[config.mk]
export PLATFORM = ihp-sg13g2
export DESIGN_NAME = card_dealer
export DESIGN_NICKNAME = d
export VERILOG_FILES = /design/src/rtl/card_dealer.sv
export SDC_FILE = /design/constraint.sdc
export NUM_CORES = 1
export LEC_CHECK = 0
export BUFFER_PORTS_ARGS = -buffer_cell sg13g2_buf_4
export CORE_MARGIN = 35
export CORE_UTILIZATION = 55
export DETAILED_ROUTE_END_ITERATION = 7
export PLACE_DENSITY = 0.75
export SLEW_MARGIN = 20
export SYNTH_ARGS = -nofsm -noshare
export SYNTH_HDL_FRONTEND = slang
export SYNTH_SLANG_ARGS = --single-unit
[constraint.sdc]
create_clock -name clock -period 2.75 [get_ports clock]
set_input_delay 0.275 -clock clock [delete_from_list [all_inputs] [get_ports clock]]
set_output_delay 0.275 -clock clock [all_outputs]
set_load 0.005 [all_outputs]
[src/rtl/card_dealer.sv]
// card_dealer: deals cards one at a time from a tracked 52-card deck.
// A card is never repeated until the deck is restocked. Each deal raises a
// one-cycle card_valid strobe. The start position of the search for a free
// card comes from a free-running LFSR.

module card_dealer #(
  parameter logic [15:0] LFSR_SEED = 16'hACE1
) (
  input  logic       clock,
  input  logic       reset,
  input  logic       draw,
  input  logic       new_deck,
  output logic [3:0] card,
  output logic [1:0] suit,
  output logic [5:0] card_index,
  output logic       card_valid,
  output logic       busy,
  output logic       deck_empty,
  output logic [5:0] cards_left
);

  typedef enum logic [1:0] {
    IDLE,
    SEARCH,
    DEAL
  } state_t;

  state_t      state;
  logic [15:0] lfsr;
  logic        draw_q;
  logic        rise;
  logic [51:0] dealt;
  logic [5:0]  probe;
  logic [5:0]  start_index;
  logic [5:0]  next_probe;
  logic        probe_free;
  logic [1:0]  probe_suit;
  logic [3:0]  rank_base;
  logic [3:0]  probe_rank;

  // Fibonacci LFSR (taps 16,14,13,11) advancing every cycle outside reset
  always_ff @(posedge clock) begin
    if (reset) begin
      lfsr <= LFSR_SEED;
    end else begin
      lfsr <= {lfsr[14:0], lfsr[15] ^ lfsr[13] ^ lfsr[12] ^ lfsr[10]};
    end
  end

  // Previous draw level; starts high so a key held through reset never deals
  always_ff @(posedge clock) begin
    if (reset) begin
      draw_q <= 1'b1;
    end else begin
      draw_q <= draw;
    end
  end

  assign rise        = draw & ~draw_q;
  assign start_index = (lfsr[5:0] < 6'd52) ? lfsr[5:0] : lfsr[5:0] - 6'd12;
  assign next_probe  = (probe == 6'd51) ? 6'd0 : probe + 6'd1;
  assign probe_free  = ~dealt[probe];
  assign busy        = (state != IDLE);
  assign deck_empty  = (cards_left == 6'd0);

  // Suit from a comparator chain; rank_base holds the suit's first index mod 16
  always_comb begin
    probe_suit = 2'd0;
    rank_base  = 4'd0;
    if (probe >= 6'd39) begin
      probe_suit = 2'd3;
      rank_base  = 4'd7;
    end else if (probe >= 6'd26) begin
      probe_suit = 2'd2;
      rank_base  = 4'd10;
    end else if (probe >= 6'd13) begin
      probe_suit = 2'd1;
      rank_base  = 4'd13;
    end
  end

  // The true rank is 1..13, so wrapping 4-bit arithmetic on the low bits is exact
  assign probe_rank = probe[3:0] - rank_base + 4'd1;

  // Deal state machine: waits for a draw edge, probes for a free card, presents it
  always_ff @(posedge clock) begin
    if (reset) begin
      state      <= IDLE;
      dealt      <= '0;
      cards_left <= 6'd52;
      card       <= 4'd0;
      suit       <= 2'd0;
      card_index <= 6'd0;
      card_valid <= 1'b0;
      probe      <= 6'd0;
    end else begin
      card_valid <= 1'b0;
      case (state)
        IDLE: begin
          if (new_deck) begin
            dealt      <= '0;
            cards_left <= 6'd52;
            card       <= 4'd0;
          end else if (rise && !deck_empty) begin
            probe <= start_index;
            state <= SEARCH;
          end
        end
        SEARCH: begin
          if (new_deck) begin
            dealt      <= '0;
            cards_left <= 6'd52;
            card       <= 4'd0;
            state      <= IDLE;
          end else if (probe_free) begin
            card         <= probe_rank;
            suit         <= probe_suit;
            card_index   <= probe;
            dealt[probe] <= 1'b1;
            cards_left   <= cards_left - 6'd1;
            state        <= DEAL;
          end else begin
            probe <= next_probe;
          end
        end
        DEAL: begin
          card_valid <= 1'b1;
          state      <= IDLE;
          if (new_deck) begin
            dealt      <= '0;
            cards_left <= 6'd52;
            card       <= 4'd0;
          end
        end
        default: state <= IDLE;
      endcase
    end
  end

endmodule
# --- After elaboration in Yosys (flattened, before gate mapping) ---
# Index checks and enable logic that the tools add are counted.
totals:
  ff_bits: 96
  inputBits: 4
  wordCells: 86
op_classes:
  n_addsub: 5
  order_cmp: 6
  n_eq_ne: 9
  mux: 35
  bitwise: 8
  reduce_logical: 13
ops:
  columns: ["op", "n"]
  rows:
  - ["two-way mux 52 bit", 3]
  - ["one-hot mux 52 bit (2 select lines)", 1]
  - ["two-way mux 6 bit", 9]
  - ["bitwise OR 52 bit", 1]
  - ["two-way mux 4 bit", 6]
  - ["one-hot mux 6 bit (2 select lines)", 2]
  - ["two-way mux 2 bit", 6]
  - ["AND reduction 3 bit", 3]
  - ["inequality test 2 bit (second input constant)", 4]
  - ["one-hot mux 4 bit (2 select lines)", 1]
  - ["< comparator 6 x 7 -> 1 bit (second input constant)", 1]
  - ["adder 6 x 1 -> 6 bit (second input constant)", 1]
  - ["binary-select mux 1 bit (select 6 bit)", 1]
  - ["demux 1 bit (select 6 bit)", 1]
  - ["equality test 6 bit (second input constant)", 1]
  - [">= comparator 6 x 1 -> 1 bit (second input constant)", 1]
  - [">= comparator 6 x 4 -> 1 bit (second input constant)", 1]
  - [">= comparator 6 x 5 -> 1 bit (second input constant)", 1]
  - [">= comparator 6 bit (second input constant)", 1]
  - ["zero test 6 bit", 1]
  - ["< comparator 6 bit (second input constant)", 1]
  - ["nonzero test 2 bit", 3]
  - ["subtractor 6 x 1 -> 6 bit (second input constant)", 1]
  - ["subtractor 6 x 4 -> 6 bit (second input constant)", 1]
  - ["other kinds (16)", 24]

# --- Logic depth before layout (Yosys ltp) ---
# Gate-level depths: netlist of run 1.
logic_depth:
  ltp_word: 9
  ltp_mapped: 11

# --- Worst setup path after synthesis of run 1 ---
# No wires, ideal clock.
synth_path:
  path_kind: "flip-flop to flip-flop"
  start: "reg probe[1]"
  end: "reg dealt[11]"
  setup_ns: 0.130
  arrival_time_ns: 1.505
  required_time_ns: 2.620
  setup_slack_ns: 1.114
  path_stages_with_launch: 11
  n_path_buf: 3
  synth_period_minus_slack_ns: 1.636
  cell_sequence: "dfrbpq_1 buf_16 buf_16 mux2_1 mux4_1 a22oi_1 nand4_1 nor2_2 buf_8 nand2_2 o21ai_1"
synth_between:
  elab_chain_cells: 8
synth_rtl:
  columns: ["element", "line", "source"]
  rows:
  - ["start, declared", "33", "logic [5:0] probe;"]
  - ["start signal, assigned", "105", "probe <= start_index;"]
  - ["start signal, assigned", "123", "probe <= next_probe;"]
  - ["< comparator 6 x 7 -> 1 bit (implied by the code) or >= comparator 6 x 1 -> 1 bit (tied branches)", "119", "dealt[probe] <= 1'b1;"]
  - ["logical AND 1 bit (implied by the code)", "119", null]
  - ["two-way mux 1 bit (implied by the code)", "119", null]
  - ["demux 1 bit (select 6 bit)", "119", null]
  - ["bitwise OR 52 bit (no source line)", null, null]
  - ["two-way mux 52 bit", "115", "end else if (probe_free) begin"]
  - ["two-way mux 52 bit", "110", "if (new_deck) begin"]
  - ["one-hot mux 52 bit (2 select lines)", "98", "case (state)"]
  - ["end signal, assigned", "101", "dealt <= '0;"]
  - ["end signal, assigned", "111", "dealt <= '0;"]
  - ["end signal, assigned by index", "119", null]
  - ["end, declared", "32", "logic [51:0] dealt;"]
# Parallel ways exist; a longest one is shown, timed or not. The select of a mux whose other input is x is not followed.
# A chain may end at the register's enable or synchronous reset.

# --- Final worst setup path of run 1 ---
layout_path:
  start: "reg probe[1]"
  end: "reg dealt[24]"
# The elaborated chain is that of the path after synthesis.

==> results of run 1 <==
[critical path, stage by stage (launching register included)]
cell and delay (ns):
dfrbpq_1 0.29, buf_1 0.25, mux2_2 0.23, mux4_1 0.19, a22oi_1 0.11, nand4_1 0.31
nor2_2 0.11, buf_1 0.23, nand2b_1 0.28, o21ai_1 0.14
[layer usage]
layer / up-vias / wire [um]
Metal5: - / 10
Metal4: 2 / 485
Metal3: 72 / 7510
Metal2: 1748 / 7980
Metal1: 1948 / -
[Yosys cell counts (all sizes together) (8+ instances only)]
| cell | instances | share of area |
|---|---|---|
| nand2b | 14 | 0.014 |
| mux4 | 8 | 0.034 |
| nor2b | 29 | 0.029 |
| nor2 | 24 | 0.020 |
| a22oi | 10 | 0.012 |
| o21ai | 70 | 0.071 |
| mux2 | 27 | 0.055 |
| dfrbpq | 96 | 0.52 |
| inv | 11 | 0.0075 |
| nor3 | 12 | 0.012 |
| nand2 | 81 | 0.069 |
| or2 | 12 | 0.012 |
| buf | 38 | 0.054 |
| a21oi | 12 | 0.012 |
| and2 | 11 | 0.011 |
[cells in the final DEF, fill, tap and decap left out, types with 2 or more instances in the layout]
cell type,synthesis,layout
a21oi_1,12,12
a22oi_1,10,10
nor3_1,12,12
nand2b_1,14,14
buf_1,21,39
and2_1,11,11
xnor2_1,7,7
inv_1,9,9
nand3_1,5,5
a221oi_1,7,7
xor2_1,3,3
a21o_1,4,4
buf_4,8,25
nor2_1,22,22
nor4_1,2,2
and4_1,5,5
nor2b_1,29,29
o21ai_1,70,70
buf_8,2,16
or2_1,12,12
nand2_1,71,71
mux2_1,25,25
nand2_2,10,10
nor2_2,2,2
mux2_2,2,2
nand4_1,2,2
dfrbpq_1,96,96
mux4_1,8,8
tiehi,1,96
[where the power goes]
part | internal (mW) | switching [mW]
Sequential | 1.89 | 0.00992
Combinational | 0.0418 | 0.0634
Clock | 0.438 | 0.333
[sequential cells by signal, indices dropped and copies added (netlist names)]
| signal | count |
|---|---|
| lfsr | 16 |
| card_index | 6 |
| draw_q | 1 |
| cards_left | 6 |
| suit | 2 |
| dealt | 52 |
| card | 4 |
| probe | 6 |
| card_valid | 1 |
| state | 2 |
[worst paths after layout]
| check | to | slack [ns] | cells after the start | startpoint |
|---|---|---|---|---|
| min | cards_left[0] | 0.10 | 2 | reset |
| max reg2reg | dealt[24] | 0.46 | 9 | probe[1] |
| max | dealt[24] | 0.46 | 9 | probe[1] |
| min reg2reg | lfsr[12] | 0.27 | 1 | lfsr[11] |
[stage by stage]
step	utilization	instances	total power [mW]	area (sq um)	worst slack [ns]
2_1_floorplan	-	593	2.01	9670	1.11
3_3_place_gp	0.614	616	2.02	9780	0.555
3_5_place_dp	0.614	616	2.02	9780	0.481
4_1_cts	0.639	633	2.79	10200	0.454
5_1_grt	0.639	633	2.84	10200	0.273
6_report	0.639	633	2.78	10200	0.463
[cell families after synthesis]
group                  synth area share
AND/OR/NAND/NOR                   0.192
AO/OA/AOI/OAI                     0.112
flip-flops                        0.523
buffers and inverters            0.0666
multiplexers                     0.0889
XOR/XNOR                         0.0162
other                          0.000808
[final cells by class]
class / count / area (sq um)
Multi-Input combinational cell: 349 / 3680
Tie cell: 96 / 697
Inverter: 11 / 67.1
Sequential cell: 96 / 4700
Timing Repair Buffer: 64 / 640
Fill cell: 798 / 5750
Clock buffer: 17 / 392
==> impl_metrics.ini, run 1 <==
[worst_setup_path]
cp_max_fo = 8
crit_type = register to register
cp-end-kind = register
worstPathArrival_ns = 2.48
cp.required_ns = 2.94
startpoint_type = register

[clock_network]
ctsRootBufferMaster = buf_4
clk_pin_slew_ns = 0.04
cts_buffers = 17
cts.sinks = 96
clk_latency_ns = 0.33
cts_resized = 0
cts_setup_buffers = 0
cts_tree = built
cts_hold_buffers = 0
clockBufferDepth = 2
cts_htree_levels = 4

[hold_path]
min_path_type = input port to register

[global_routing]
grt_pass1_vias = 3947
grtUsageTotal = 0.0559
use_metal3 = 0.0925
use_metal2 = 0.135
grt_pass1_wl_um = 25600
grt_max_degree = 17
antenna_found_initial = 0
busiest_layer = Metal2
globalRoute.totalOverflow = 0
grt_use_metal4 = 0.000669

[final_layout]
drive_gt1_frac = 0.0916
area_delta_synth_final_pct = 13.2
antennaDiodeCount = 0
fin_nets = 639

[timing]
rsz0062_at_grt = no
final_max_slew_viol_count = 0
drv_fanout = 1
fin_crit_sh = 0.832
skew_ns = 0.00490
tns_ns = 0
worstMarginPinSlew_ns = 0.411
setup_viol = 0
max_freq_mhz = 437
finalCriticalPeriod_ns = 2.29
finalHoldViolations = 0
max-slew-margin-rel = 0.836
holdWs_ns = 0.101

[routing]
dr.pass1.iters = 4
routed_wl_um = 16000
vias = 3770
drtAntennaViolNets = 0
drtIter0Drc = 225
remaining_drc_errors = 0
wl_per_cell_um = 25.3
via_per_inst = 5.96

[synthesis]
syn_inst = 498
avgSynthCellArea_sq_um = 18.0
ys_warn_count = 1
synth_cell_types = 38
synth_seq_cells = 96
ys.flop_type = dfrbpq_1
syn-cell-area_sq_um = 8980
seq_area_frac_synth = 0.523

[die]
taps = 0
die_w_um = 198
core_sq_um = 15900
dieHeight_um = 198
num_rows = 33
die_area_sq_um = 39100
start_util = 0.564
ios = 25

[power]
irDropWorstVdd_mv = 2.23
p_leak_nw = 411
p_per_area_nw_per_um2 = 273

[run]
drv_cap = 0

[run_status]
violations = max-fanout violations
status = finished with violations

[placement]
routabilityCongestion = 0.483
dp_hpwl_um = 12400
portBuffers = 24
Note: power is estimated with default switching activity, not from simulation.
==> inputs of run 2 (changes only) <==
--- a/config.mk
+++ b/config.mk
@@ -9,7 +9,7 @@
 export CORE_MARGIN = 35
 export CORE_UTILIZATION = 55
 export DETAILED_ROUTE_END_ITERATION = 7
-export PLACE_DENSITY = 0.75
+export PLACE_DENSITY = 0.78
 export SLEW_MARGIN = 20
 export SYNTH_ARGS = -nofsm -noshare
 export SYNTH_HDL_FRONTEND = slang
==> constraint.sdc (replaced) <==
create_clock -name clock -period 2.1 [get_ports clock]
set_input_delay 0.21 -clock clock [delete_from_list [all_inputs] [get_ports clock]]
set_output_delay 0.21 -clock clock [all_outputs]
set_load 0.005 [all_outputs]
==> run 2 against run 1 <==
Net effect:
- the flow still finishes with violations (max-fanout violations)
- via count down 0.69%
- cell area grew 0.29%
- die area did not move
- routed wire length is 3.1% lower
- utilization up 0.18 points
- critical endpoint is now probe[3]
- clock skew grew 0.00078 ns
- non-clock buffer count grew 2
- total power increased by 31%
- global-route usage decreased by 0.21 points
- highest routed layer unchanged
- sequential share of layout area down 0.13 points
==> impl_metrics.ini, run 2 (synthesized netlist as in run 1, its figures left out) <==
[final_layout]
fin_cells = 635
post-route-util = 0.641
fin_nets = 641
fin_area_sq_um = 10200
area_delta_synth_final_pct = 13.6
top_register = dealt
drive_gt1_frac = 0.101
antennaDiodeCount = 0
seqCellArea_sq_um = 4700
top_regs = dealt (52), lfsr (16)
multiInputGateArea_sq_um = 3680
final_cell_mix = 96 x dfrbpq_1, 96 x tiehi, 71 x nand2_1, 70 x o21ai_1, 36 x buf_1
largest_reg_flops = 52
n_fill_cell = 784

[run]
drv_cap = 0

[worst_setup_path]
cp_slowest_stage_delay_ns = 0.26
crit_start = probe[1]
critPathSlowestCell = o21ai_1
r2r-start = probe[1]
crit_path_end = probe[3]
crit_type = register to register
cp_cell_sequence = buf_2 -> mux2_1 -> mux4_1 -> a22oi_1 -> nand4_1 -> o21ai_1 -> buf_2 -> a21o_1 -> a21o_1
cp.required_ns = 2.32
worstPathArrival_ns = 2.19
startpoint_type = register
r2r_setup_slack_ns = 0.14
cp_max_fo = 8
cp-end-kind = register
r2r_end = probe[3]
rr_worst_depth = 9

[timing]
finalCriticalPeriod_ns = 1.96
rsz0062_at_grt = no
skew_ns = 0.00568
final_max_slew_viol_count = 0
tns_ns = 0
holdWs_ns = 0.0343
drv_fanout = 1
max_freq_mhz = 510
fin_crit_sh = 0.934
finalHoldViolations = 0
max-slew-margin-rel = 0.841
worst_slack_ns = 0.139
worstMarginPinSlew_ns = 0.397
setup_viol = 0

[global_routing]
antenna_found_initial = 0
grt_max_degree = 17
grt_pass1_wl_um = 24600
grt_pass1_vias = 3816
grtUsageTotal = 0.0538
globalRoute.totalOverflow = 0

[power]
p_leak_nw = 412
power_mw = 3.63
p_per_area_nw_per_um2 = 356
irDropWorstVdd_mv = 4.16

[die]
ios = 25
die_area_sq_um = 39100
dieHeight_um = 198
taps = 0
core_sq_um = 15900
num_rows = 33
start_util = 0.564
die_w_um = 198

[routing]
remaining_drc_errors = 0
via_per_inst = 5.90
routed_wl_um = 15500
vias = 3744
dr.pass1.iters = 4
drtAntennaViolNets = 0
drtIter0Drc = 215
wl_per_cell_um = 24.4

[placement]
place_ws_ns = 0.128
dp.cells = 617
portBuffers = 24
routabilityCongestion = 0.493
dpl_cell_area_sq_um = 9800
dp_hpwl_um = 12000

[run_status]
violations = max-fanout violations
status = finished with violations

[clock_network]
ctsRootBufferMaster = buf_4
cts_hold_buffers = 0
cts_tree = built
clockBufferDepth = 2
cts_buffers = 17
clk_pin_slew_ns = 0.04
clk_latency_ns = 0.34
cts.sinks = 96
cts_htree_levels = 4

[hold_path]
min_path_type = input port to register
[run 2: cell count changes in the layout (fill, tap and decap cells not counted), sizes merged]
cell  before  now
buf       81   83
[run 2: layout make-up]
| cell class | count | area share |
|---|---|---|
| flip-flops and latches | 96 | 0.461 |
| multi-input cells | 349 | 0.361 |
| tie cells | 96 | 0.0683 |
| repair buffers | 66 | 0.0651 |
| clock buffers | 17 | 0.0384 |
| inverters | 11 | 0.00658 |
[run 2: where the power goes]
| part | internal, mW | total, mW | switching, mW |
|---|---|---|---|
| Combinational | 0.0551 | 0.138 | 0.0828 |
| Clock | 0.575 | 1.00 | 0.429 |
| Sequential | 2.48 | 2.49 | 0.0138 |
| Total | 3.11 | 3.63 | 0.525 |
[run 2: how the worst min path moves through the flow]
| stage | startpoint | slack, ns | cells past startpoint | endpoint |
|---|---|---|---|---|
| global placement | lfsr[8] | 0.25 | 1 | lfsr[9] |
| finish | reset | 0.03 | 2 | lfsr[1] |
| global route | reset | 0.01 | 2 | lfsr[1] |
| CTS | reset | 0.02 | 2 | lfsr[1] |
| detailed placement | lfsr[8] | 0.25 | 1 | lfsr[9] |
| floorplan | lfsr[11] | 0.25 | 1 | lfsr[12] |
[run 2: timing repair]
action | CTS | global route
gates resized for setup | 0 | 1
hold endpoints to repair | 0 | 0
setup endpoints to repair | 0 | 9
setup buffers | 0 | 1
[run 2: worst max-delay path, delay by kind of cell, from the launching register on]
family | cells | cell delay (ns)
multiplexers | 2 | 0.41
AO/OA/AOI/OAI | 4 | 0.57
AND/OR/NAND/NOR | 1 | 0.23
flip-flops | 1 | 0.25
buffers and inverters | 2 | 0.38
[run 2: layer usage]
metal,wire length (um),part of all wire,GRT usage
Metal2,7890,0.51,0.129
Metal3,7140,0.46,0.0895
Metal4,455,0.029,0.000334
Metal5,14,0.00090,0
==> inputs of run 3 (changes only) <==
--- a/config.mk
+++ b/config.mk
@@ -9,6 +9,8 @@
 export CORE_MARGIN = 35
 export CORE_UTILIZATION = 55
 export DETAILED_ROUTE_END_ITERATION = 7
+export GPL_ROUTABILITY_DRIVEN = 0
+export GPL_TIMING_DRIVEN = 0
 export PLACE_DENSITY = 0.78
 export SLEW_MARGIN = 20
 export SYNTH_ARGS = -nofsm -noshare
==> run 3 against run 2 <==
Net effect:
- the run still ends with max-fanout violations unresolved
- sequential power is essentially flat
- register-to-register slack hardly changed
- maximum frequency shrank 0.24%
- setup slack got worse by 0.0047 ns
- first-iteration DRC count is 47% higher
- combinational power is 17% higher
- count of clock-buffer cells in the layout unchanged
- sequential cell count unchanged
- utilization increased by 3.1 points
- largest cell class unchanged
- largest power group unchanged
==> impl_metrics.ini, run 3 (synthesized netlist as in run 1, its figures left out) <==
[run_status]
status = finished with violations
violations = max-fanout violations

[clock_network]
cts_hold_buffers = 0
clk_pin_slew_ns = 0.04
cts_buffers = 17
clk_latency_ns = 0.33
clockBufferDepth = 2
cts_htree_levels = 4
ctsRootBufferMaster = buf_4
cts.sinks = 96
cts_tree = built

[timing]
rsz0062_at_grt = no
final_max_slew_viol_count = 0
worstMarginPinSlew_ns = 0.408
holdWs_ns = 0.0655
setup_viol = 0
finalCriticalPeriod_ns = 1.97
finalHoldViolations = 0
skew_ns = 0.00588
max_freq_mhz = 509
drv_fanout = 1
max-slew-margin-rel = 0.837
fin_crit_sh = 0.936

[die]
num_rows = 33
start_util = 0.564
die_area_sq_um = 39100
core_sq_um = 15900
taps = 0
die_w_um = 198
dieHeight_um = 198
ios = 25

[routing]
routed_wl_um = 17100
drtAntennaViolNets = 0
vias = 3947
via_per_inst = 5.94
remaining_drc_errors = 0
drtIter0Drc = 316
wl_per_cell_um = 25.7
dr.pass1.iters = 4

[global_routing]
grt_pass1_vias = 3963
grt_max_degree = 17
antenna_found_initial = 0
grtUsageTotal = 0.0594
globalRoute.totalOverflow = 0
grt_pass1_wl_um = 26900

[worst_setup_path]
crit_path_end = dealt[41]
startpoint_type = register
cp-end-kind = register
cp_max_fo = 8
crit_start = probe[1]
cp.required_ns = 2.30
worstPathArrival_ns = 2.16
r2r_end = dealt[41]
r2r-start = probe[1]
rr_worst_depth = 15
crit_type = register to register
r2r_setup_slack_ns = 0.13

[final_layout]
seqCellArea_sq_um = 4700
top_regs = dealt (52), lfsr (16)
antennaDiodeCount = 0
drive_gt1_frac = 0.128
largest_reg_flops = 52
n_fill_cell = 754
fin_nets = 671
area_delta_synth_final_pct = 19.1
layout_commonest_cell = tiehi
multiInputGateArea_sq_um = 3680
final_cell_mix = 96 x tiehi, 95 x dfrbpq_1, 71 x nand2_1, 70 x o21ai_1, 43 x buf_1
top_register = dealt

[placement]
portBuffers = 22
dp_hpwl_um = 12600

[run]
drv_cap = 0

[hold_path]
min_path_type = input port to register

[power]
p_per_area_nw_per_um2 = 343
irDropWorstVdd_mv = 5.91
p_leak_nw = 392
power_mw = 3.67
==> run 3: changes by cell type in the layout (fill, tap and decap cells not counted), sizes merged <==
cell	previous run	this run
buf	83	110
dlygate4sd2	0	3
==> run 3: per-stage QoR <==
step	utilization	setup slack, ns	cell area [sq um]	std cells	setup TNS (ns)
2_1_floorplan	-	0.464	9670	593	0
3_3_place_gp	0.627	0.00151	9990	615	0
3_5_place_dp	0.640	-0.624	10200	642	-25.47
4_1_cts	0.668	0.0237	10600	664	0
5_1_grt	0.672	0.00587	10700	665	0
6_report	0.672	0.134	10700	665	0
==> run 3: worst min-delay path by stage <==
stage,start,endpoint,slack [ns],cells after the start
global placement,lfsr[8],lfsr[9],0.25,1
global route,draw,draw_q,0.03,2
finish,draw,draw_q,0.07,2
detailed placement,lfsr[8],lfsr[9],0.26,1
floorplan,lfsr[11],lfsr[12],0.25,1
CTS,draw,draw_q,0.05,2
==> run 3: cell type report <==
type / instances / share of cell area
buffer: 41 / 0.0499
clock buffer: 17 / 0.0366
inverter: 11 / 0.00628
multi-input combinational: 349 / 0.344
sequential: 96 / 0.440
tie: 96 / 0.0651
timing repair buffer: 55 / 0.0582
==> run 3: worst max-delay path: stages (launching register included) <==
cell and delay, ns:
dfrbpq_2 0.20, buf_16 0.08, buf_16 0.07, buf_8 0.09
buf_4 0.08, buf_1 0.15, nor2_2 0.12, nand3b_1 0.10
nand3_1 0.07, nand4_1 0.18, buf_2 0.13, nor2_2 0.09
buf_8 0.10, buf_4 0.12, nand2_2 0.13, o21ai_1 0.12
==> run 3: report_power, final <==
group	switching, mW	total, mW	internal (mW)
logic	0.0940	0.162	0.0682
clock network	0.439	1.01	0.574
registers	0.0104	2.49	2.48
total	0.544	3.67	3.12
==> run 3: per-layer routing <==
| metal | vias to the layer above | routed length [um] | GRT usage |
|---|---|---|---|
| Metal1 | 2018 | - | - |
| Metal2 | 1756 | 8210 | 0.144 |
| Metal3 | 166 | 7770 | 0.0981 |
| Metal4 | 7 | 1070 | 0.000334 |
| Metal5 | - | 62 | 0 |
==> run 3: repair_timing <==
action	CTS	global route
setup buffers	5	1
cloned	0	0
pin swaps	3	5
setup endpoints to repair	75	66
gates resized for setup	7	11
hold endpoints to repair	0	0
